<file path="config.mk">
export PLATFORM = ihp-sg13g2
export DESIGN_NAME = constraint_sample_gen
export DESIGN_NICKNAME = d
export VERILOG_FILES = /design/src/rtl/constraint_sample_gen_pkg.sv /design/src/rtl/constraint_sample_gen_lfsr.sv /design/src/rtl/constraint_sample_gen.sv
export SDC_FILE = /design/constraint.sdc
export NUM_CORES = 1
export LEC_CHECK = 0
export BUFFER_PORTS_ARGS = -buffer_cell sg13g2_buf_4
export CORE_MARGIN = 35
export CORE_UTILIZATION = 30
export CTS_CLUSTER_DIAMETER = 40
export DETAILED_ROUTE_END_ITERATION = 7
export PLACE_DENSITY = 0.47
export SKIP_CTS_REPAIR_TIMING = 1
export SLEW_MARGIN = 20
export SYNTH_ARGS = -nofsm -noshare
export SYNTH_HDL_FRONTEND = slang
export SYNTH_SLANG_ARGS = --single-unit
</file>
<file path="constraint.sdc">
create_clock -name clk -period 4.53 [get_ports clk]
set_clock_uncertainty 0.05 [all_clocks]
set_input_delay 0.6795 -clock clk [delete_from_list [all_inputs] [get_ports clk]]
set_output_delay 0.6795 -clock clk [all_outputs]
set_load 0.1 [all_outputs]
</file>
<file path="src/rtl/constraint_sample_gen_pkg.sv">
// Shared types and helpers for the constrained sample generator.
// FSM states, LFSR tap constants and the chunk-count helper.
package sampler_pkg;

    typedef enum logic [1:0] {
        IDLE  = 2'd0,
        GEN   = 2'd1,
        CHECK = 2'd2,
        HOLD  = 2'd3
    } state_t;

    // x^32 + x^22 + x^2 + x + 1, right-shifting Galois form
    localparam logic [31:0] LFSR_TAPS_32 = 32'h80200003;

    function automatic int nchunk(input int vec_w, input int lfsr_w);
        return (vec_w + lfsr_w - 1) / lfsr_w;
    endfunction

    // Maximal-length taps for the common widths; other widths get a plain x^w+1 feedback.
    function automatic logic [63:0] lfsr_taps(input int w);
        logic [63:0] t;
        case (w)
            8:       t = 64'h0000_0000_0000_00B8;
            16:      t = 64'h0000_0000_0000_B400;
            32:      t = {32'h0, LFSR_TAPS_32};
            64:      t = 64'hD800_0000_0000_0000;
            default: t = 64'h1 << (w - 1);
        endcase
        return t;
    endfunction

endpackage

</file>
<file path="src/rtl/constraint_sample_gen_lfsr.sv">
// Right-shifting Galois LFSR with loadable seed; an all-zero seed is replaced by 1
// so the register can never lock up.
module galois_lfsr #(
    parameter int           W    = 32,
    parameter logic [W-1:0] TAPS = W'(32'h80200003),
    parameter logic [W-1:0] SEED = W'(1)
) (
    input  logic         clk,
    input  logic         rst,
    input  logic         en,
    input  logic         load,
    input  logic [W-1:0] load_val,
    output logic [W-1:0] state
);

    localparam logic [W-1:0] SEED_EFF = (SEED == '0) ? W'(1) : SEED;

    always_ff @(posedge clk or posedge rst) begin
        if (rst) begin
            state <= SEED_EFF;
        end else if (load) begin
            state <= (load_val == '0) ? W'(1) : load_val;
        end else if (en) begin
            state <= (state >> 1) ^ (state[0] ? TAPS : '0);
        end
    end

endmodule

</file>
<file path="src/rtl/constraint_sample_gen.sv">
// Builds candidates from LFSR chunks, presents them to an external checker,
// retries on reject and hands accepted samples out over valid/ready.
module constraint_sample_gen
    import sampler_pkg::*;
#(
    parameter int                VEC_W     = 64,
    parameter int                LFSR_W    = 32,
    parameter logic [LFSR_W-1:0] SEED      = LFSR_W'(1),
    parameter int                MAX_TRIES = 1024,
    parameter int                CNT_W     = 16
) (
    input  logic              clk,
    input  logic              rst,
    input  logic              seed_load,
    input  logic [LFSR_W-1:0] seed_i,
    input  logic              req_valid,
    output logic              req_ready,
    output logic [VEC_W-1:0]  cand_o,
    input  logic              sat_i,
    output logic              sample_valid,
    input  logic              sample_ready,
    output logic [VEC_W-1:0]  sample_data,
    output logic              give_up,
    output logic              busy,
    output logic [CNT_W-1:0]  tries_o,
    output logic [CNT_W-1:0]  accept_cnt,
    output logic [CNT_W-1:0]  reject_cnt
);

    localparam int                NCHUNK = nchunk(VEC_W, LFSR_W);
    localparam int                PAD_W  = NCHUNK * LFSR_W;
    localparam int                CIDX_W = (NCHUNK > 1) ? $clog2(NCHUNK) : 1;
    localparam logic [CIDX_W-1:0] LAST   = CIDX_W'(NCHUNK - 1);
    localparam logic [CNT_W-1:0]  CNT_MAX = '1;
    localparam logic [31:0]       MAX_T  = 32'(MAX_TRIES);
    localparam logic [LFSR_W-1:0] TAPS   = LFSR_W'(lfsr_taps(LFSR_W));

    state_t              state;
    logic [CIDX_W-1:0]   chunk_idx;
    logic [LFSR_W-1:0]   lfsr_state;
    logic [PAD_W-1:0]    cand_next;
    logic                lfsr_en;
    logic                lfsr_load;

    function automatic logic [CNT_W-1:0] sat_inc(input logic [CNT_W-1:0] v);
        return (v == CNT_MAX) ? v : v + 1'b1;
    endfunction

    assign lfsr_en   = (state == GEN);
    assign lfsr_load = seed_load && (state == IDLE);

    galois_lfsr #(
        .W    (LFSR_W),
        .TAPS (TAPS),
        .SEED (SEED)
    ) u_lfsr (
        .clk      (clk),
        .rst      (rst),
        .en       (lfsr_en),
        .load     (lfsr_load),
        .load_val (seed_i),
        .state    (lfsr_state)
    );

    // Overlay the current LFSR word onto the chunk slot being generated; the
    // padded top of the last chunk is dropped when the candidate is stored.
    always_comb begin
        cand_next = PAD_W'(cand_o);
        cand_next[int'(chunk_idx) * LFSR_W +: LFSR_W] = lfsr_state;
    end

    always_ff @(posedge clk or posedge rst) begin
        if (rst) begin
            state      <= IDLE;
            chunk_idx  <= '0;
            cand_o     <= '0;
            give_up    <= 1'b0;
            tries_o    <= '0;
            accept_cnt <= '0;
            reject_cnt <= '0;
        end else begin
            give_up <= 1'b0;
            case (state)
                IDLE: begin
                    if (req_valid && req_ready) begin
                        state     <= GEN;
                        chunk_idx <= '0;
                        tries_o   <= '0;
                    end
                end
                GEN: begin
                    cand_o <= cand_next[VEC_W-1:0];
                    if (chunk_idx == LAST) begin
                        chunk_idx <= '0;
                        state     <= CHECK;
                    end else begin
                        chunk_idx <= chunk_idx + 1'b1;
                    end
                end
                CHECK: begin
                    tries_o <= sat_inc(tries_o);
                    if (sat_i) begin
                        accept_cnt <= sat_inc(accept_cnt);
                        state      <= HOLD;
                    end else begin
                        reject_cnt <= sat_inc(reject_cnt);
                        if ((32'(tries_o) + 32'd1) < MAX_T) begin
                            state <= GEN;
                        end else begin
                            state   <= IDLE;
                            give_up <= 1'b1;
                        end
                    end
                end
                HOLD: begin
                    if (sample_ready) state <= IDLE;
                end
                default: state <= IDLE;
            endcase
        end
    end

    assign req_ready    = (state == IDLE) && !seed_load;
    assign sample_valid = (state == HOLD);
    assign sample_data  = cand_o;
    assign busy         = (state != IDLE);

endmodule
</file>
<file path="ihp-sg13g2_excerpts/config.mk">
# From ihp-sg13g2/config.mk (excerpt)
# The design's config.mk overrides what is set with ?=.
export DONT_USE_CELLS += \
sg13g2_lgcp_1 \
sg13g2_sighold \
sg13g2_slgcp_1 \
sg13g2_dfrbp_2
export MIN_ROUTING_LAYER    ?= Metal2
export MAX_ROUTING_LAYER    ?= Metal5
</file>
<file path="ihp-sg13g2_excerpts/tech.lef">
# From ihp-sg13g2/lef/sg13g2_tech.lef (excerpt)
LAYER Metal1
  TYPE ROUTING ;
  DIRECTION HORIZONTAL ;
  PITCH 0.42 ;
  WIDTH 0.16 ;
END Metal1
LAYER Metal2
  TYPE ROUTING ;
  DIRECTION VERTICAL ;
  PITCH 0.48 ;
  WIDTH 0.20 ;
END Metal2
LAYER Metal3
  TYPE ROUTING ;
  DIRECTION HORIZONTAL ;
  PITCH 0.42 ;
  WIDTH 0.20 ;
END Metal3
LAYER Metal4
  TYPE ROUTING ;
  DIRECTION VERTICAL ;
  PITCH 0.48 ;
  WIDTH 0.20 ;
END Metal4
LAYER Metal5
  TYPE ROUTING ;
  DIRECTION HORIZONTAL ;
  PITCH 0.42 ;
  WIDTH 0.20 ;
END Metal5
# From ihp-sg13g2/lef/sg13g2_stdcell.lef (excerpt)
SITE CoreSite
  CLASS CORE ;
  SIZE 0.48 BY 3.78 ;
END CoreSite
</file>
<file path="ihp-sg13g2_excerpts/setRC.tcl">
# From ihp-sg13g2/setRC.tcl (excerpt)
# Resistance in kohm and capacitance in pF, per um of wire. Final timing uses extracted values instead.
set_layer_rc -layer Metal2 -resistance 2.53519E-03 -capacitance 1.69121E-04
set_layer_rc -layer Metal3 -resistance 1.54329E-03 -capacitance 1.82832E-04
set_layer_rc -layer Metal4 -resistance 6.31424E-04 -capacitance 1.66454E-04
set_layer_rc -layer Metal5 -resistance 6.84051E-04 -capacitance 8.57431E-05
set_wire_rc -signal -resistance 2.07259E-03 -capacitance 1.73072E-04
set_wire_rc -clock -resistance 2.48603E-03 -capacitance 1.44812E-04
</file>
<file path="ihp-sg13g2_excerpts/cells.lib">
/* Excerpt of the cell library that the flow read, with its values unchanged. It holds, for a
   selection of cell families, the type with the most total area after synthesis (run 1). It also
   covers part of the worst setup path after layout (run 1). Some of that path's arcs have their
   delay table, in full. The other tables are samples, cut to their first index points. Everything
   else is left out. */
/* ihp-sg13g2/lib/sg13g2_stdcell_typ_1p20V_25C.lib */
library (sg13g2_stdcell_typ_1p20V_25C) {
  delay_model : table_lookup;
  capacitive_load_unit (1,pf);
  leakage_power_unit : "1pW";
  time_unit : "1ns";
  voltage_unit : "1V";
  input_threshold_pct_fall : 50;
  input_threshold_pct_rise : 50;
  nom_temperature : 25;
  nom_voltage : 1.2;
  output_threshold_pct_fall : 50;
  output_threshold_pct_rise : 50;
  slew_lower_threshold_pct_fall : 20;
  slew_lower_threshold_pct_rise : 20;
  slew_upper_threshold_pct_fall : 80;
  slew_upper_threshold_pct_rise : 80;
  operating_conditions (sg13g2_stdcell_typ_1p20V_25C) {
    process : 1;
    temperature : 25;
    voltage : 1.2;
  }
  power_lut_template (POWER_7x7ds1) {
    variable_1 : input_transition_time;
    variable_2 : total_output_net_capacitance;
  }
  lu_table_template (TIMING_DELAY_7x7ds1) {
    variable_1 : input_net_transition;
    variable_2 : total_output_net_capacitance;
  }
  power_lut_template (passive_POWER_7x1ds1) {
    variable_1 : input_transition_time;
  }
  cell (sg13g2_buf_1) {
    area : 7.2576;
    cell_leakage_power : 110.317;
    pin (X) {
      direction : "output";
      function : "A";
      max_capacitance : 0.3;
    }
    pin (A) {
      direction : "input";
      capacitance : 0.00226339;
    }
  }
  cell (sg13g2_dfrbpq_1) {
    area : 48.9888;
    cell_leakage_power : 510.516;
    pin (Q) {
      direction : "output";
      function : "IQ";
      max_capacitance : 0.3;
      timing () {
        related_pin : "CLK";
        timing_sense : non_unate;
        timing_type : rising_edge;
        cell_fall (TIMING_DELAY_7x7ds1) {
          index_1 ("0.0186, 0.0966, 0.174, 0.3294, 0.6408, 1.263, 2.5074");
          index_2 ("0.001, 0.0234, 0.039, 0.0648, 0.108, 0.18, 0.3");
          values ( \
            "0.154285, 0.209118, 0.243731, 0.300859, 0.396453, 0.555453, 0.820278", \
            "0.191894, 0.246853, 0.281603, 0.338701, 0.434144, 0.593605, 0.857955", \
            "0.217177, 0.272107, 0.306819, 0.363899, 0.459339, 0.618299, 0.883161", \
            "0.253708, 0.308658, 0.343414, 0.400468, 0.495945, 0.654813, 0.919667", \
            "0.304544, 0.359502, 0.394272, 0.451322, 0.546755, 0.705678, 0.97054", \
            "0.373717, 0.428682, 0.463415, 0.520528, 0.615938, 0.774976, 1.03977", \
            "0.460282, 0.51517, 0.549932, 0.607023, 0.702482, 0.861511, 1.12629" \
          );
        }
      }
    }
    pin (CLK) {
      direction : "input";
      capacitance : 0.00276968;
      internal_power () {
        rise_power (passive_POWER_7x1ds1) {
          index_1 ("0.0186, 0.0966, 0.174");
          values ( \
            "0.0110468, 0.0106605, 0.0106869" \
          );
        }
      }
    }
    pin (D) {
      direction : "input";
      capacitance : 0.00141962;
    }
    pin (RESET_B) {
      direction : "input";
      capacitance : 0.00508666;
    }
    ff (IQ,IQN) {
      clear : "RESET_B'";
      clocked_on : "CLK";
      next_state : "D";
    }
  }
  cell (sg13g2_inv_1) {
    area : 5.4432;
    pin (Y) {
      direction : "output";
      function : "!(A)";
      max_capacitance : 0.3;
      timing () {
        related_pin : "A";
        timing_sense : negative_unate;
        timing_type : combinational;
        cell_fall (TIMING_DELAY_7x7ds1) {
          index_1 ("0.0186, 0.0966, 0.174, 0.3294, 0.6408, 1.263, 2.5074");
          index_2 ("0.001, 0.0234, 0.039, 0.0648, 0.108, 0.18, 0.3");
          values ( \
            "0.0198838, 0.0721482, 0.106608, 0.163526, 0.258838, 0.417664, 0.68239", \
            "0.0396842, 0.11785, 0.155482, 0.21366, 0.309006, 0.467732, 0.732414", \
            "0.0504068, 0.151895, 0.196172, 0.259858, 0.357974, 0.517016, 0.781368", \
            "0.0639681, 0.20284, 0.259958, 0.33725, 0.447722, 0.613551, 0.87889", \
            "0.0825663, 0.278092, 0.355484, 0.457674, 0.59548, 0.788178, 1.07181", \
            "0.10692, 0.382434, 0.493138, 0.633677, 0.820791, 1.06594, 1.40599", \
            "0.138582, 0.518518, 0.678865, 0.883179, 1.1421, 1.4823, 1.92415" \
          );
        }
      }
    }
    pin (A) {
      direction : "input";
      capacitance : 0.00286745;
    }
  }
  cell (sg13g2_mux2_1) {
    area : 18.144;
    cell_leakage_power : 246.339;
    pin (X) {
      direction : "output";
      function : "(!S*A0)+(S*A1)";
      max_capacitance : 0.3;
      internal_power () {
        related_pin : "S";
        rise_power (POWER_7x7ds1) {
          index_1 ("0.0186, 0.0966");
          index_2 ("0.001, 0.0234, 0.039");
          values ( \
            "0.00907677, 0.00945737, 0.00948487", \
            "0.00898543, 0.00934673, 0.00940513" \
          );
        }
      }
    }
    pin (A0) {
      direction : "input";
      capacitance : 0.00278055;
    }
    pin (A1) {
      direction : "input";
      capacitance : 0.00288461;
    }
    pin (S) {
      direction : "input";
      capacitance : 0.00505031;
    }
  }
  cell (sg13g2_nor2_2) {
    area : 10.8864;
    pin (Y) {
      direction : "output";
      function : "!(A+B)";
      max_capacitance : 0.3;
      timing () {
        related_pin : "B";
        timing_sense : negative_unate;
        timing_type : combinational;
        cell_rise (TIMING_DELAY_7x7ds1) {
          index_1 ("0.0186, 0.0966, 0.174, 0.3294, 0.6408, 1.263, 2.5074");
          index_2 ("0.001, 0.0234, 0.039, 0.0648, 0.108, 0.18, 0.3");
          values ( \
            "0.0310609, 0.0993172, 0.144975, 0.219761, 0.344584, 0.552478, 0.899323", \
            "0.0515849, 0.133242, 0.179925, 0.255235, 0.380412, 0.588677, 0.935714", \
            "0.062146, 0.161613, 0.212425, 0.289809, 0.415365, 0.623506, 0.970105", \
            "0.0767924, 0.204997, 0.266687, 0.354271, 0.486423, 0.696637, 1.04305", \
            "0.0960221, 0.26652, 0.346924, 0.456857, 0.612191, 0.839146, 1.19266", \
            "0.121341, 0.34647, 0.454533, 0.599503, 0.797765, 1.07213, 1.46405", \
            "0.153764, 0.45101, 0.594452, 0.790402, 1.05603, 1.41106, 1.90204" \
          );
        }
      }
    }
    pin (A) {
      direction : "input";
      capacitance : 0.00580332;
    }
    pin (B) {
      direction : "input";
      capacitance : 0.00560432;
    }
  }
}
</file>
Word level (Yosys, flattened, before mapping)
Index checks and enable logic that the tools add are counted.

Register bits: 148. Input bits: 38. Output and inout port bits: 180. Word-level logic and storage cells: 66.

Add/subtract/negate cells: 6. Magnitude comparators: 1. Equality and inequality tests: 10. Shift-type cells: 2. Multiplexer cells: 20. Bitwise operators: 4. Reductions and logical operators: 15.

Operator list (number): two-way mux 32 bit (4); bitwise mux 64 bit (1); variable shift 32 x 33 -> 64 bit (first input constant) (1); variable part select 32 x 33 -> 64 bit (1); adder 16 x 1 -> 16 bit (second input constant) (3); == test 16 bit (second input constant) (3); negator 6 -> 33 bit (1); logical NOT 32 bit (1); two-way mux 16 bit (2); one-hot mux 16 bit (2 select lines) (1); XOR 31 x 32 -> 32 bit (1); adder 16 x 1 -> 17 bit (second input constant) (1); < comparator 17 x 11 -> 1 bit (second input constant) (1); AND reduction 3 bit (4); two-way mux 2 bit (4); one-hot mux 2 bit (4 select lines) (1); nonzero test 2 bit (4); two-way mux 1 bit (6); == test 2 bit (second input constant) (2); inequality test 2 x 1 -> 1 bit (second input constant) (2); inequality test 2 bit (second input constant) (2); logical AND 1 bit (3); inverter 1 bit (3); == test 2 x 1 -> 1 bit (second input constant) (1); 5 further kinds (5).

Logic depth before layout (Yosys ltp)
Gate-level depths: netlist (run 1).

Depth in word-level cells: 5. Depth in mapped cells: 8. Mapped depth without buffers: 4.

Hierarchy
A second synthesis (run 1) with hierarchy kept.

Cell total of the unflattened synthesis: 703. Area total of the unflattened synthesis: 12996.4 µm².

Modules (own cells, without submodules): constraint_sample_gen (instances 1, cells each 514, area an instance 9977.3 µm², sequential area each 5682.7 µm²); galois_lfsr (instances 1, cells each 189, area an instance 3019.2 µm², sequential area each 1567.6 µm²).

Least setup slack after synthesis (run 1)
No wires, ideal clock.

Path kind: register -> output. Start point: reg state[0]. End point: out req_ready. Data arrival time: 1414 ps. Data required time: 3800 ps. Path slack: 2387 ps. Cell stages (with the launch flop): 5. Path buffers: 1. Cell sequence: dfrbpq_1 buf_16 nor2_2 inv_1 nor2_1.

Longest elaborated chain between the ends: 2.

Ends and longest elaborated chain: from (decl) (RTL line constraint_sample_gen.sv:38) `state_t state;`; from (signal assigned) (RTL line constraint_sample_gen.sv:74) `state <= IDLE;`; from (signal assigned) (RTL line constraint_sample_gen.sv:86) `state <= GEN;`; from (signal assigned) (RTL line constraint_sample_gen.sv:95) `state <= CHECK;`; logical NOT 2 bit (RTL line constraint_sample_gen.sv:123) `assign req_ready = (state == IDLE) && !seed_load;`; logical AND 1 bit (RTL line constraint_sample_gen.sv:123); to (decl) (RTL line constraint_sample_gen.sv:17) `output logic req_ready,`.

No other way between the ends.

Worst setup path in the final report (run 1)
Start point: reg state[1]. End point: out req_ready.

Same word-level chain as after synthesis.

The excerpt's cells in the synthesized netlist (run 1)
Cells by type: dfrbpq_1 (number 148, area 7250.3 µm²); mux2_1 (number 73, area 1324.5 µm²); buf_1 (number 90, area 653.2 µm²); inv_1 (number 17, area 92.5 µm²); nor2_2 (number 2, area 21.8 µm²); other types (29) (number 350, area 3447.7 µm²); all cells (number 680, area 12790.1 µm²).

Slew, load and delay along the final worst setup path (run 1)
Extracted parasitics: loads include the wires, and delays are computed at the effective capacitance, not at the whole load.

Path kind: register -> output. Clock arrival at the launching flip-flop: 0.3631 ns.

Arc by arc: dfrbpq_1 (arc CLK to Q, edges rise to fall, wire delay to the input 0.0000 ns, slew at the input 0.0260 ns, load 0.0056 pF, arc delay 0.1690 ns); buf_1 (arc A to X, edges fall to fall, wire delay to the input 0.0000 ns, slew at the input 0.0266 ns, load 0.0396 pF, arc delay 0.1473 ns); nor2_2 (arc B to Y, edges fall to rise, wire delay to the input 0.0008 ns, slew at the input 0.1276 ns, load 0.0392 pF, arc delay 0.1930 ns); inv_1 (arc A to Y, edges rise to fall, wire delay to the input 0.0007 ns, slew at the input 0.1814 ns, load 0.0126 pF, arc delay 0.1045 ns); nor2_1 (arc B to Y, edges fall to rise, wire delay to the input 0.0002 ns, slew at the input 0.0769 ns, load 0.0043 pF, arc delay 0.0734 ns); buf_4 (arc A to X, edges rise to rise, wire delay to the input 0.0000 ns, slew at the input 0.0628 ns, load 0.1064 pF, arc delay 0.1784 ns).

Data arrival time: 1.2326 ns. Data required time: 3.8005 ns. Path slack: 2.5680 ns.

==> out/summary.md, run 1 <==
The run finished, with violations left. The final reports fail on fanout limit. The predominant post-synthesis flop cell was dfrbpq_1. Cell accounting for the most synthesized area: dfrbpq_1.

The first global-routing pass estimated 48,900 um of wire. The clock passes through at most 3 buffers. The kind of cell adding the most delay to the critical path was buffers and inverters. Summed over all failing endpoints, the final setup total negative slack is 0 ns.

The number of inserted diodes was 0. The classification of the worst setup path was flop to primary output. The placed instance area was 0.0154 mm2; the slew at the pin with the worst max-slew slack was 0.525 ns. After clock tree synthesis, the clock-pin slew on the worst setup and hold paths is 0.03 ns.

The initialized floorplan defines 53 standard-cell rows. The worst setup path is launched from a flop. The synthesis warning total was 1.

The total routed wirelength is 33,800 um. The number of well-tap cells placed is 0. The combinational family with the most area after synthesis was simple AND/OR/NAND/NOR gates.

On the worst path, the slowest cell contributes a delay of 0.19 ns. Via count of the first global-routing pass: 5,942. The source-to-sink clock delay at the later pin of the worst-skew pair is 0.37 ns, and the horizontal die dimension is 276 um.

The critical path goes through buf_1, nor2_2, inv_1, nor2_1, buf_4. Dividing the final minimum period by the clock period gives 43.3%. Together, buffers and inverters on the worst path number 3. The die covers 0.0764 mm2. In this run the critical register-to-register path is launched from state[0]. Including well taps, the total number of placed cells is 840. The synthesized design devotes to its leading area cell type 56.7% of total area. Sorting the synthesized cells by area gives the leading types as dfrbpq_1, mux2_1, buf_1. The number of top-level pins came out at 218. The depth of the most critical reg-to-reg path came out at 5. The share of post-route cells with drive strength above 1 came out at 30.3%. Port buffering added 217 buffers.

Counting the buffers created by CTS gives 49. The final count of pins violating max slew is 0, and the post-DP HPWL is 27,500 um. For the total number of clock tree sinks, the log shows 148.

After synthesis, the netlist uses 34 different library cells. The final number of hold-violating endpoints is 0, and the fraction of the mapped netlist area in compound gates is 6.32%. The first TritonRoute pass finished after 6 iterations.

The worst setup path is captured at a primary output. The worst register-to-register path ends at cand_o[13]. The sequential fraction of the synthesis area was 56.7%; the number of non-filler instances in the completed layout was 901. After detailed routing, the number of remaining DRC violations is 0.

For this block, the initial DRC count from the detailed router was 326. Setup repair after global routing left no endpoint under its margin. The tree is rooted in a buf_8. For hold timing, the worst endpoint is reject_cnt[12]. The number of antenna violations at the first check in global routing was 0. The maximum clock frequency was 510 MHz; the post-synthesis mux area share was 10.4%.

Setup violations remaining at the end of the flow were counted as 0. The residual antenna-violating net count after detailed routing was 0. The path class of the tightest hold or removal check is flop to flop. The reg-to-reg setup timing slack is 2.90 ns, and the parity-gate share of the synthesized area counting xor and xnor cells is 1.82%. Counting every net in the synthesized netlist gives 718. Max-cap violations in this run came to 0.

For this design the static power due to leakage is 1670 nW. After detailed routing, the average wire length per cell comes to 37.5 um. For the data required time of the worst path, the log shows 3.80 ns. Using the TritonRoute via totals, the vias-per-cell ratio works out to 6.13.

The run gives 5,524 as the overall via count from detail_route. TritonCTS built the clock tree. The worst path needs 1.96 ns of the cycle, external delays included.

Synthesis produced 680 cells. The max-fanout violation count is 1, and the relative area change from synthesis to final layout is 32.6%. At the end of routability-driven placement, the weighted congestion stood at 0.579.

Along the worst path, the maximum fanout reaches 8. For the starting utilization of the core area, the log shows 30.9%. The vertical die dimension came out at 276 um. The tools report the cell area after layout as 0.0170 mm2.

The logs give 0.0414 mm2 for the core region area and 0.0128 mm2 for the mapped cell area. At the worst endpoint, the arrival time is 1.23 ns. The largest net degree at the start of global routing is 17.

Of the total synthesized cell area, the portion taken by AND, OR, NAND and NOR gates is 16.7%. The number of cells traversed by the worst hold path was 1. The worst hold path begins at reject_cnt[12].

The run gives 5.75% as the total routing resource utilization after global routing. The clock tree synthesis step divided the H-tree into 5 levels. The mean instance size in the synthesized netlist is 18.8 um2, and the relative slew slack is 79.1%.

Cell with the largest stage delay on the worst path: nor2_2. The net count of the finished layout is 929. IR analysis of the VDD net gives a maximum drop of 10.6 mV. Counting the fill cells in the layout gives 2,461. The power per standard cell area was 465 mW/mm2; the number of flip-flops and latches in the synthesized netlist was 148. Global routing finished with a remaining overflow of 0.
## cells in the mapped netlist (10+ instances only)
master    number
nor2_1        15
nor4_1        10
nand3_1       26
buf_2         13
and2_1        19
xnor2_1       14
nand2_1       90
buf_1         90
a21oi_1       21
o21ai_1       18
nor3_1        10
mux2_1        73
dfrbpq_1     148
nand4_1       24
a22oi_1       38
inv_1         17
## cell usage in the layout, fill, tap and decap left out, types with 5 or more instances in the layout
master    synthesis  routed
buf_4             4     217
nor2_1           15      15
nand2b_1          6       6
nor4_1           10      10
nand2_1          90      90
and3_1            5       5
nand4_1          24      24
buf_8             3      33
nand3_1          26      26
mux2_1           73      73
nor2b_1           7       7
dfrbpq_1        148     148
buf_1            90      54
a21oi_1          21      21
inv_1            17      29
and2_1           19      19
and4_1            5       5
o21ai_1          18      18
xnor2_1          14      14
a22oi_1          38      38
nor3_1           10      10
buf_16            1      16
## worst max path at each step
stage | depth (start not counted) | end | from
floorplan | 1 | accept_cnt[0] | rst
global placement | 7 | cand_o[5] | rst
detailed placement | 7 | cand_o[37] | rst
CTS | 5 | req_ready | state[1]
global route | 5 | req_ready | state[1]
finish | 5 | req_ready | state[1]
## metal layers
layer   GRT usage (%)  part of all wire, %  wire, um
Metal2           12.8                   48     16300
Metal3           10.4                   51     17100
Metal4              0                  1.0       339
Metal5              0                    0         0
## cell families after synthesis
group                  after synthesis
AO/OA/AOI/OAI                       80
multiplexers                        73
XOR/XNOR                            16
flip-flops                         148
buffers and inverters              128
AND/OR/NAND/NOR                    235
## metrics by stage
step | worst slack, ns | hold WS (ns) | power [mW] | utilization (%)
4_1_cts | 2.53 | 0.249 | 7.98 | 41.0
5_1_grt | 2.43 | 0.268 | 8.21 | 41.0
3_3_place_gp | 2.30 | 0.246 | 6.43 | 37.2
2_1_floorplan | 1.07 | 0.235 | 5.49 | -
3_5_place_dp | 2.22 | 0.247 | 6.44 | 37.2
6_report | 2.57 | 0.248 | 7.89 | 41.0
## flip-flops by register name, indices dropped and copies added, names as in the netlist
name and cells:
chunk_idx 1, accept_cnt 16, give_up 1, tries_o 16
u_lfsr.state 32, cand_o 64, reject_cnt 16, state 2
## final cells by class
type	instances	area [um2]	area share (%)
flip-flops and latches	148	7250	42.8
multi-input cells	404	4500	26.6
repair buffers	271	3540	20.9
clock buffers	49	1500	8.87
inverters	17	92.5	0.546
clock inverters	12	65.3	0.385
## report_power, final
part           total [mW]  switching, mW  internal (mW)
Combinational        3.60           2.61          0.988
Clock                1.51          0.459           1.05
Sequential           2.77          0.325           2.45
Total                7.89           3.40           4.49
## worst register-to-register path, stage delays in order (launching register included)
cell	delay, ns
dfrbpq_1	0.17
nor2b_1	0.27
nand2b_1	0.39
buf_1	0.26
buf_1	0.20
mux2_1	0.16
Power figures use the tool's default switching activity.
==> run 2, diff against run 1 <==
Settings changed: PLACE_DENSITY 0.47 to 0.49.
Clock period 4.53 ns to 1.65 ns, I/O delays scaled along.
==> run 2 against run 1 <==
  * The flow still finishes with violations (fanout limit)
  * Die area is the same
  * Sequential share of layout area shrank 1.1 points
  * Highest routed layer unchanged
  * Critical path type unchanged
  * Non-clock buffer count grew 35
  * Clock power grew to 2.8 times the previous value
  * Worst hold slack lost 0.22 ns
  * Combinational power grew to 2.8 times the previous value
==> out/summary.md, run 2 (synthesis results as in run 1) <==
TritonCTS built the clock tree. The overall via count from detail_route was 5,575 (+0.92%). Total number of clock tree sinks: 148 (unchanged). The tools report the sum of Metal4 wire segment lengths after detailed routing as 414 um (+22%).

The via count of the first global-routing pass is 5,859 (-1.4%). The run finished, with violations left. The final reports fail on fanout limit.

Share of post-route cells with drive strength above 1: 31.1% (+0.79 points). The run gives 53 (unchanged) as the number of standard-cell rows in the floorplan. Clock input transition at the sequential cells of the worst setup and hold paths: 0.03 ns (about the same). The total Metal3 wirelength after detailed routing came out at 17,100 um (-0.14%). For the post-placement worst setup slack, the log shows 0.267 ns (-1.95 ns).

The total routing resource utilization after global routing came out at 5.72% (-0.030 points). The number of top-level pins was 218 (unchanged); the delay of the slowest cell on the worst path was 0.22 ns (+0.03 ns). First-pass GRT wire length: 48,600 um (-0.66%). The number of buffer and inverter instances along the worst setup path came out at 3 (unchanged). The final net count is 964 (+3.8%). Based on the critical path, the design can be clocked at up to 671 MHz.

Number of max-cap violations: 0 (unchanged). The tools report the slack of the critical path as 0.161 ns (-2.41 ns). The cell with the largest stage delay on the worst path is buf_4.

The logs give 0 ns (unchanged) for the setup TNS and 0 (unchanged) for the final count of pins violating max slew. From synthesis to final layout, the design area changed by 36.2%. The largest registers in the layout are cand_o x64, u_lfsr.state x32.

The tools report the number of inserted diodes as 0 (unchanged). The tools report the total setup violations reported at the end of the flow as 0 (unchanged). For the post-route Metal2 wirelength, the log shows 16,600 um (+1.6%). The tools report the reg-to-reg setup timing slack as 0.32 ns (-2.58 ns). Depth of the most critical reg-to-reg path: 5 (unchanged). The vias per cell was 5.96 (-2.9%). The largest fanout of any net on the critical path is 6 (-2), and the final number of hold-violating endpoints is 0 (unchanged). Setup repair after global routing left no endpoint under its margin. The horizontal die dimension is 276 um (unchanged).

Worst-case clock buffer depth: 3 (unchanged). In this design, the largest share of critical-path delay is due to buffers and inverters. The number of antenna violations at the first check in global routing is 0 (unchanged), and the depth of the CTS H-tree is 5 (unchanged). For the overflow left after global routing, the log shows 0 (unchanged).

The logs give 0 (unchanged) for the post-route DRC violation count and 34,100 um (+0.91%) for the total routed wirelength. The number of flip-flops in the largest register was 64 (unchanged). Relative slew slack: 80.8% (+1.7 points). The power per standard cell area is 1250 mW/mm2 (+170%).

The data required time of the worst path was 1.35 ns (-2.45 ns); the number of cells traversed by the worst hold path was 3 (+2). End of the worst register-to-register path: reject_cnt[11]. Count of buffers from port buffering: 217 (unchanged).

The run gives 49 (unchanged) as the number of clock buffers inserted by TritonCTS. The buffer cell driving the clock tree root was buf_8. Detail-routed net length per standard cell: 36.4 um (-2.9%). In this run the critical register-to-register path is launched from reject_cnt[0]. The worst setup path is launched from a flop. The run gives 1650 nW (-1.2%) as the total leakage power. The final critical-path share of the clock period was 90.3%. The core region area was 0.0414 mm2 (unchanged). The critical path is of the flop to primary output type.

The tools report the total of fill cells in the finished design as 2,423 (-1.5%). First-pass iteration count of the detailed router: 4 (-2). More flip-flops sit in one register than any other, and that register is cand_o. Source-to-sink clock delay at the later pin of the worst-skew pair: 0.38 ns (about the same).

The run gives 17 (unchanged) as the largest net degree at the start of global routing. In the layout the commonest cells are buf_4, dfrbpq_1, nand2_1. The signal on the critical path passes through buf_1, inv_1, nor2_1, buf_4. The classification of the worst-slack hold path was input pin to flop. The category of the worst setup path capture point is a primary output. The commonest non-fill, non-tap cell in the layout is buf_4. The time the worst path needs with I/O delays and setup was 1.49 ns.

After detailed routing, no signal wire sits above Metal4. Destination of the worst hold path: u_lfsr.state[18]. For the first-iteration detailed-routing DRC count, the log shows 249 (-24%). The vertical die dimension works out to 276 um (unchanged).

The tools report the area enclosed by the die boundary as 0.0764 mm2 (unchanged). The tools report the starting utilization of the core area as 30.9% (unchanged). The post-DP HPWL was 27,800 um (+0.93%).

The number of well-tap cells placed came out at 0 (unchanged). The worst path arrival time came out at 1.19 ns (-0.04 ns). The beginning of the worst hold path was seed_i[18]. The slew at the pin with the worst max-slew slack is 0.483 ns (-0.0423 ns), and the residual antenna-violating net count after detailed routing is 0 (unchanged). The logs give 0.581 (+0.43%) for the placer's final routability congestion estimate and 1 (unchanged) for the max-fanout violation count.

The tools report the worst ir drop on vdd as 20.1 mV (+90%).
==> run 2: report_power, final <==
group / internal, mW / switching, mW / total [mW]
Combinational: 2.79 / 7.18 / 9.97
Sequential: 6.73 / 0.917 / 7.64
Clock: 2.89 / 1.28 / 4.18
Total: 12.4 / 9.38 / 21.8
==> run 2: worst max path at each step <==
stage          startpoint            to  slack [ns]  cells past startpoint
2_1_floorplan  tries_o[0]   tries_o[14]        0.09                      7
3_3_place_gp    req_valid    tries_o[0]        0.31                      6
3_5_place_dp    req_valid    tries_o[0]        0.27                      6
4_1_cts          state[1]     req_ready        0.11                      5
5_1_grt          state[1]     req_ready        0.04                      5
6_report         state[1]  sample_valid        0.16                      4
==> run 2: stage by stage <==
stage | instances | util (%) | instance area (um2) | hold slack, ns | power, mW
floorplan | 680 | - | 12800 | 0.235 | 15.0
global placement | 857 | 37.6 | 15600 | 0.244 | 17.7
detailed placement | 857 | 37.6 | 15600 | 0.250 | 17.7
CTS | 918 | 41.4 | 17100 | 0.000953 | 21.9
global route | 936 | 42.1 | 17400 | 0.00499 | 22.6
finish | 936 | 42.1 | 17400 | 0.0260 | 21.8
==> run 2: routing by layer <==
metal / GRT usage, % / up-vias
Metal1: - / 2921
Metal2: 12.7 / 2579
Metal3: 10.4 / 75
Metal4: 0 / 0
Metal5: 0 / -
==> run 2: worst register-to-register path, delay by kind of cell, from the launching register on <==
family,cells,stage delay (ns)
simple gates,3,0.66
flops,1,0.23
buf+inv,1,0.16
xor+xnor,1,0.10
==> run 2: final cells by class <==
class | count | area, um2 | area share (%)
clock inverters | 12 | 65.3 | 0.375
flip-flops and latches | 148 | 7250 | 41.6
clock buffers | 49 | 1500 | 8.64
inverters | 17 | 98.0 | 0.563
repair buffers | 306 | 3990 | 22.9
multi-input cells | 404 | 4510 | 25.9
==> run 3, diff against run 2 <==
Settings changed: ABC_AREA from default to 1, PLACE_DENSITY 0.49 to 0.47.
Clock period 1.65 ns to 1.5 ns, I/O delays scaled along.
==> run 3 against run 2 <==
  * Non-clock buffer count rose by 65
  * Critical endpoint is now accept_cnt[4]
  * Worst hold slack got worse by 0.0050 ns
  * Synthesized cell count rose by 15%
  * Clock-buffer cell count rose by 1
  * First-iteration DRC count fell by 12%
  * Final cell count rose by 19%
  * The run ends with fanout limit, setup timing unresolved
==> out/summary.md, run 3 <==
TritonCTS built the clock tree. The switching power was 9.88 mW (+5.4%); the detail-routed net length per standard cell was 31.0 um (-15%). The relative slew slack was 87.1% (+6.3 points); the power share of the combinational group was 45.4% (-0.3 points). The final reports fail on fanout limit, setup timing. Traced cell by cell, the critical path runs through nand2_2, nor2b_2, nand3_1, nor2b_2, nand3_1, nor3_2, nand3_1, nor2_2, nand3_1, a21oi_2, buf_8, buf_2, nand2_1, nand2_2. The number of standard-cell rows in the floorplan was 53 (unchanged). The commonest non-fill, non-tap cell in the layout is buf_4.

The cell-internal power is 13.2 mW (+6.8%), and the post-synthesis mux area share is 0% (-10 points). Compared with the post-synthesis result, the final layout area differs by 44.3%. The logs give -0.13 ns (-0.45 ns) for the reg-to-reg setup timing slack and 2,517 (+3.9%) for the total of fill cells in the finished design. Depth of the CTS H-tree: 5 (unchanged). The largest fanout of any net on the critical path is 4 (-2), and the cell area after layout is 0.0184 mm2 (+5.6%). The basic-gate share of the synthesized area counting and, or, nand and nor cells came out at 19.0% (+2.3 points). The number of clock buffers inserted by TritonCTS is 49 (unchanged). Sorting the synthesized cells by area gives the leading types as dfrbpq_1, nand2_1, o21ai_1. The logs give 0.37 ns (about the same) for the source-to-sink clock delay at the later pin of the worst-skew pair and 0.534 (-8.1%) for the placer's final routability congestion estimate. The logs give 1 (unchanged) for the max-fanout violation count and 5.85% (+0.13 points) for the total routing resource utilization after global routing.

The vias per cell came out at 5.33 (-11%). In the synthesized netlist the dominant register cell turns out to be dfrbpq_1. The net count after synthesis was 817 (+14%); the final number of hold-violating endpoints was 0 (unchanged). The number of inserted diodes was 0 (unchanged). The via count of the first global-routing pass came out at 6,337 (+8.2%). The slack of the critical path was -0.128 ns (-0.289 ns); the sequential fraction of the synthesis area was 56.9% (+0.20 points). For the total placed cells including tap cells, the log shows 1,031 (+20%). The vertical die dimension works out to 276 um (-0.13%). By instance count, the leading cell after synthesis is dfrbpq_1. The run gives 0 (unchanged) as the number of antenna violations at the first check in global routing. The mean instance size in the synthesized netlist was 16.4 um2 (-13%); the first-iteration detailed-routing DRC count was 219 (-12%).

The tools report the number of max-cap violations as 0 (unchanged). The post-DP HPWL came out at 28,200 um (+1.5%). Cell type with the highest occurrence count on the critical path: nand3_1. The delay of the slowest cell on the worst path is 0.18 ns (-0.04 ns).

The placed instance area is 0.0163 mm2 (+4.9%), and the area occupied by multi-input gates is 0.00440 mm2 (-2.5%). The first-pass GRT wire length was 49,600 um (+2.1%); the switching fraction of total power was 42.7% (-0.30 points). In the final layout, the registers with the most flip-flops are cand_o x64, u_lfsr.state x32. The worst path arrival time was 1.83 ns (+0.64 ns); the final net count was 1,141 (+18%). The count of buffers from port buffering works out to 217 (unchanged).

The combinational family with the most area after synthesis is simple AND/OR/NAND/NOR gates. The clock group share of total power was 19.9% (+0.7 points). The setup TNS is -2.49 ns (-2.49 ns), and the mapped cell area is 0.0127 mm2 (-0.35%). The worst-case clock buffer depth was 3 (unchanged).

The final critical-path share of the clock period was 109%. The number of flip-flops in the largest register is 64 (unchanged), and the final count of pins violating max slew is 0 (unchanged). The tools report the residual antenna-violating net count after detailed routing as 0 (unchanged). Cell with the largest stage delay on the worst path: dfrbpq_2.

The logs give 1580 nW (-4.5%) for the total leakage power and 148 (unchanged) for the total number of clock tree sinks. The nature of the critical path startpoint was a flop. The final hold slack was 0.0210 ns (-0.00498 ns). The post-route DRC violation count was 0 (unchanged); the number of flip-flops and latches in the synthesized netlist was 148 (unchanged).

The tools report the synthesis warning total as 1 (unchanged). The total routed wirelength is 34,600 um (+1.4%). The run gives 4 (unchanged) as the first-pass iteration count of the detailed router. The overall via count from detail_route was 5,934 (+6.4%); the flip-flop and latch area was 0.00728 mm2 (+0.43%). The run gives 779 (+15%) as the cell count after synthesis. In the layout the commonest cells are buf_4, dfrbpq_1, nand2_1. The area share of the largest cell type after synthesis is 56.9% (+0.20 points). In the synthesized netlist, the cells that appear most often are dfrbpq_1, nand2_1, buf_1. The data required time of the worst path was 1.70 ns (+0.35 ns).

The tools report the share of the core filled with cells as 44.6% (+2.5 points). The slew at the pin with the worst max-slew slack works out to 0.324 ns (-0.158 ns). Horizontal die dimension: 276 um (-0.13%). The clock input transition at the sequential cells of the worst setup and hold paths works out to 0.03 ns (about the same). The share of post-route cells with drive strength above 1 is 37.4% (+6.3 points), and the overflow left after global routing is 0 (unchanged).

The parity-gate share of the synthesized area counting xor and xnor cells was 3.53% (+1.7 points). The buffer cell driving the clock tree root is buf_8. The area enclosed by the die boundary was 0.0762 mm2 (-0.26%).

The tools report the number of top-level pins as 218 (unchanged). The part of the total power dissipated in sequential elements is 34.7% (-0.4 points). Classification of the worst-slack hold path: input pin to flop.

The flow ran to the end, but the final reports show violations. Setup repair after global routing could not meet its margin everywhere. The run gives 0 (unchanged) as the number of well-tap cells placed. The worst setup path is of the flop to flop kind. For the starting utilization of the core area, the log shows 30.9% (-0.038 points).

The tools report the count of unique library cells instantiated by Yosys as 26 (-24%). The largest net degree at the start of global routing was 17 (unchanged); the fraction of the mapped netlist area in compound gates was 11.2% (+4.9 points). The time the worst path needs with I/O delays and setup was 1.63 ns. Summed over all instances, the cell type with the most area after synthesis is dfrbpq_1.

Static timing analysis puts the maximum clock frequency at 614 MHz. STA classifies the critical path endpoint as a flop. The register with the most flip-flops is cand_o. The worst ir drop on vdd is 48.6 mV (+140%).

The power per standard cell area was 1260 mW/mm2 (+0.54%); the core region area was 0.0413 mm2 (-0.23%). Total setup violations reported at the end of the flow: 38 (+38). The number of non-filler instances in the completed layout came out at 1,114 (+19%).
run 3: worst paths after layout:
kind	cells after the start	to	start
min in group asynchronous	3	reject_cnt[5]	rst
hold / removal	3	u_lfsr.state[25]	seed_i[25]
setup reg to reg	14	accept_cnt[4]	accept_cnt[0]
setup / recovery	14	accept_cnt[4]	accept_cnt[0]
max in group asynchronous	4	accept_cnt[12]	rst
hold reg to reg	2	accept_cnt[15]	accept_cnt[15]
run 3: cell families (layout without fill, tap and decap cells):
| family | count (synthesis) | count (layout) |
|---|---|---|
| XOR/XNOR | 31 | 31 |
| buffers and inverters | 169 | 504 |
| AND/OR/NAND/NOR | 282 | 282 |
| flip-flops | 148 | 148 |
| AO/OA/AOI/OAI | 149 | 149 |
run 3: cell type report:
cell class                      count  area share (%)
Sequential cell                   148            39.6
Timing Repair Buffer              371            25.7
Multi-Input combinational cell    462            23.9
Clock buffer                       50            8.22
Inverter                           71            2.28
Clock inverter                     12           0.355
run 3: per-layer routing:
| metal | track usage [%] | up-vias | wire length [um] |
|---|---|---|---|
| Metal5 | 0 | - | 0 |
| Metal3 | 9.87 | 37 | 15700 |
| Metal4 | 0 | 0 | 359 |
| Metal2 | 13.9 | 2643 | 18500 |
| Metal1 | - | 3254 | - |
run 3: critical path, delay by kind of cell (launching register included):
family                 cells  cell delay (ns)
AOI/OAI and AO/OA          1             0.11
buffers and inverters      2             0.19
DFF                        1             0.18
and+or+nand+nor           11             0.96
run 3: metrics by stage:
stage               setup WS (ns)  total power, mW
CTS                        -0.134             23.3
global placement          -0.0881             18.6
detailed placement         -0.117             18.6
finish                     -0.128             23.1
global route               -0.266             24.1
floorplan                  -0.460             15.5
run 3: power by group through the flow:
stage                     Combinational [mW]  Sequential, mW  Clock [mW]
after floorplan                         4.57            10.9           0
after global placement                  10.5            8.07           0
after detailed placement                10.5            8.08           0
after CTS                               10.5            8.05        4.69
after global routing                    11.1            8.16        4.88
final                                   10.5            8.02        4.61
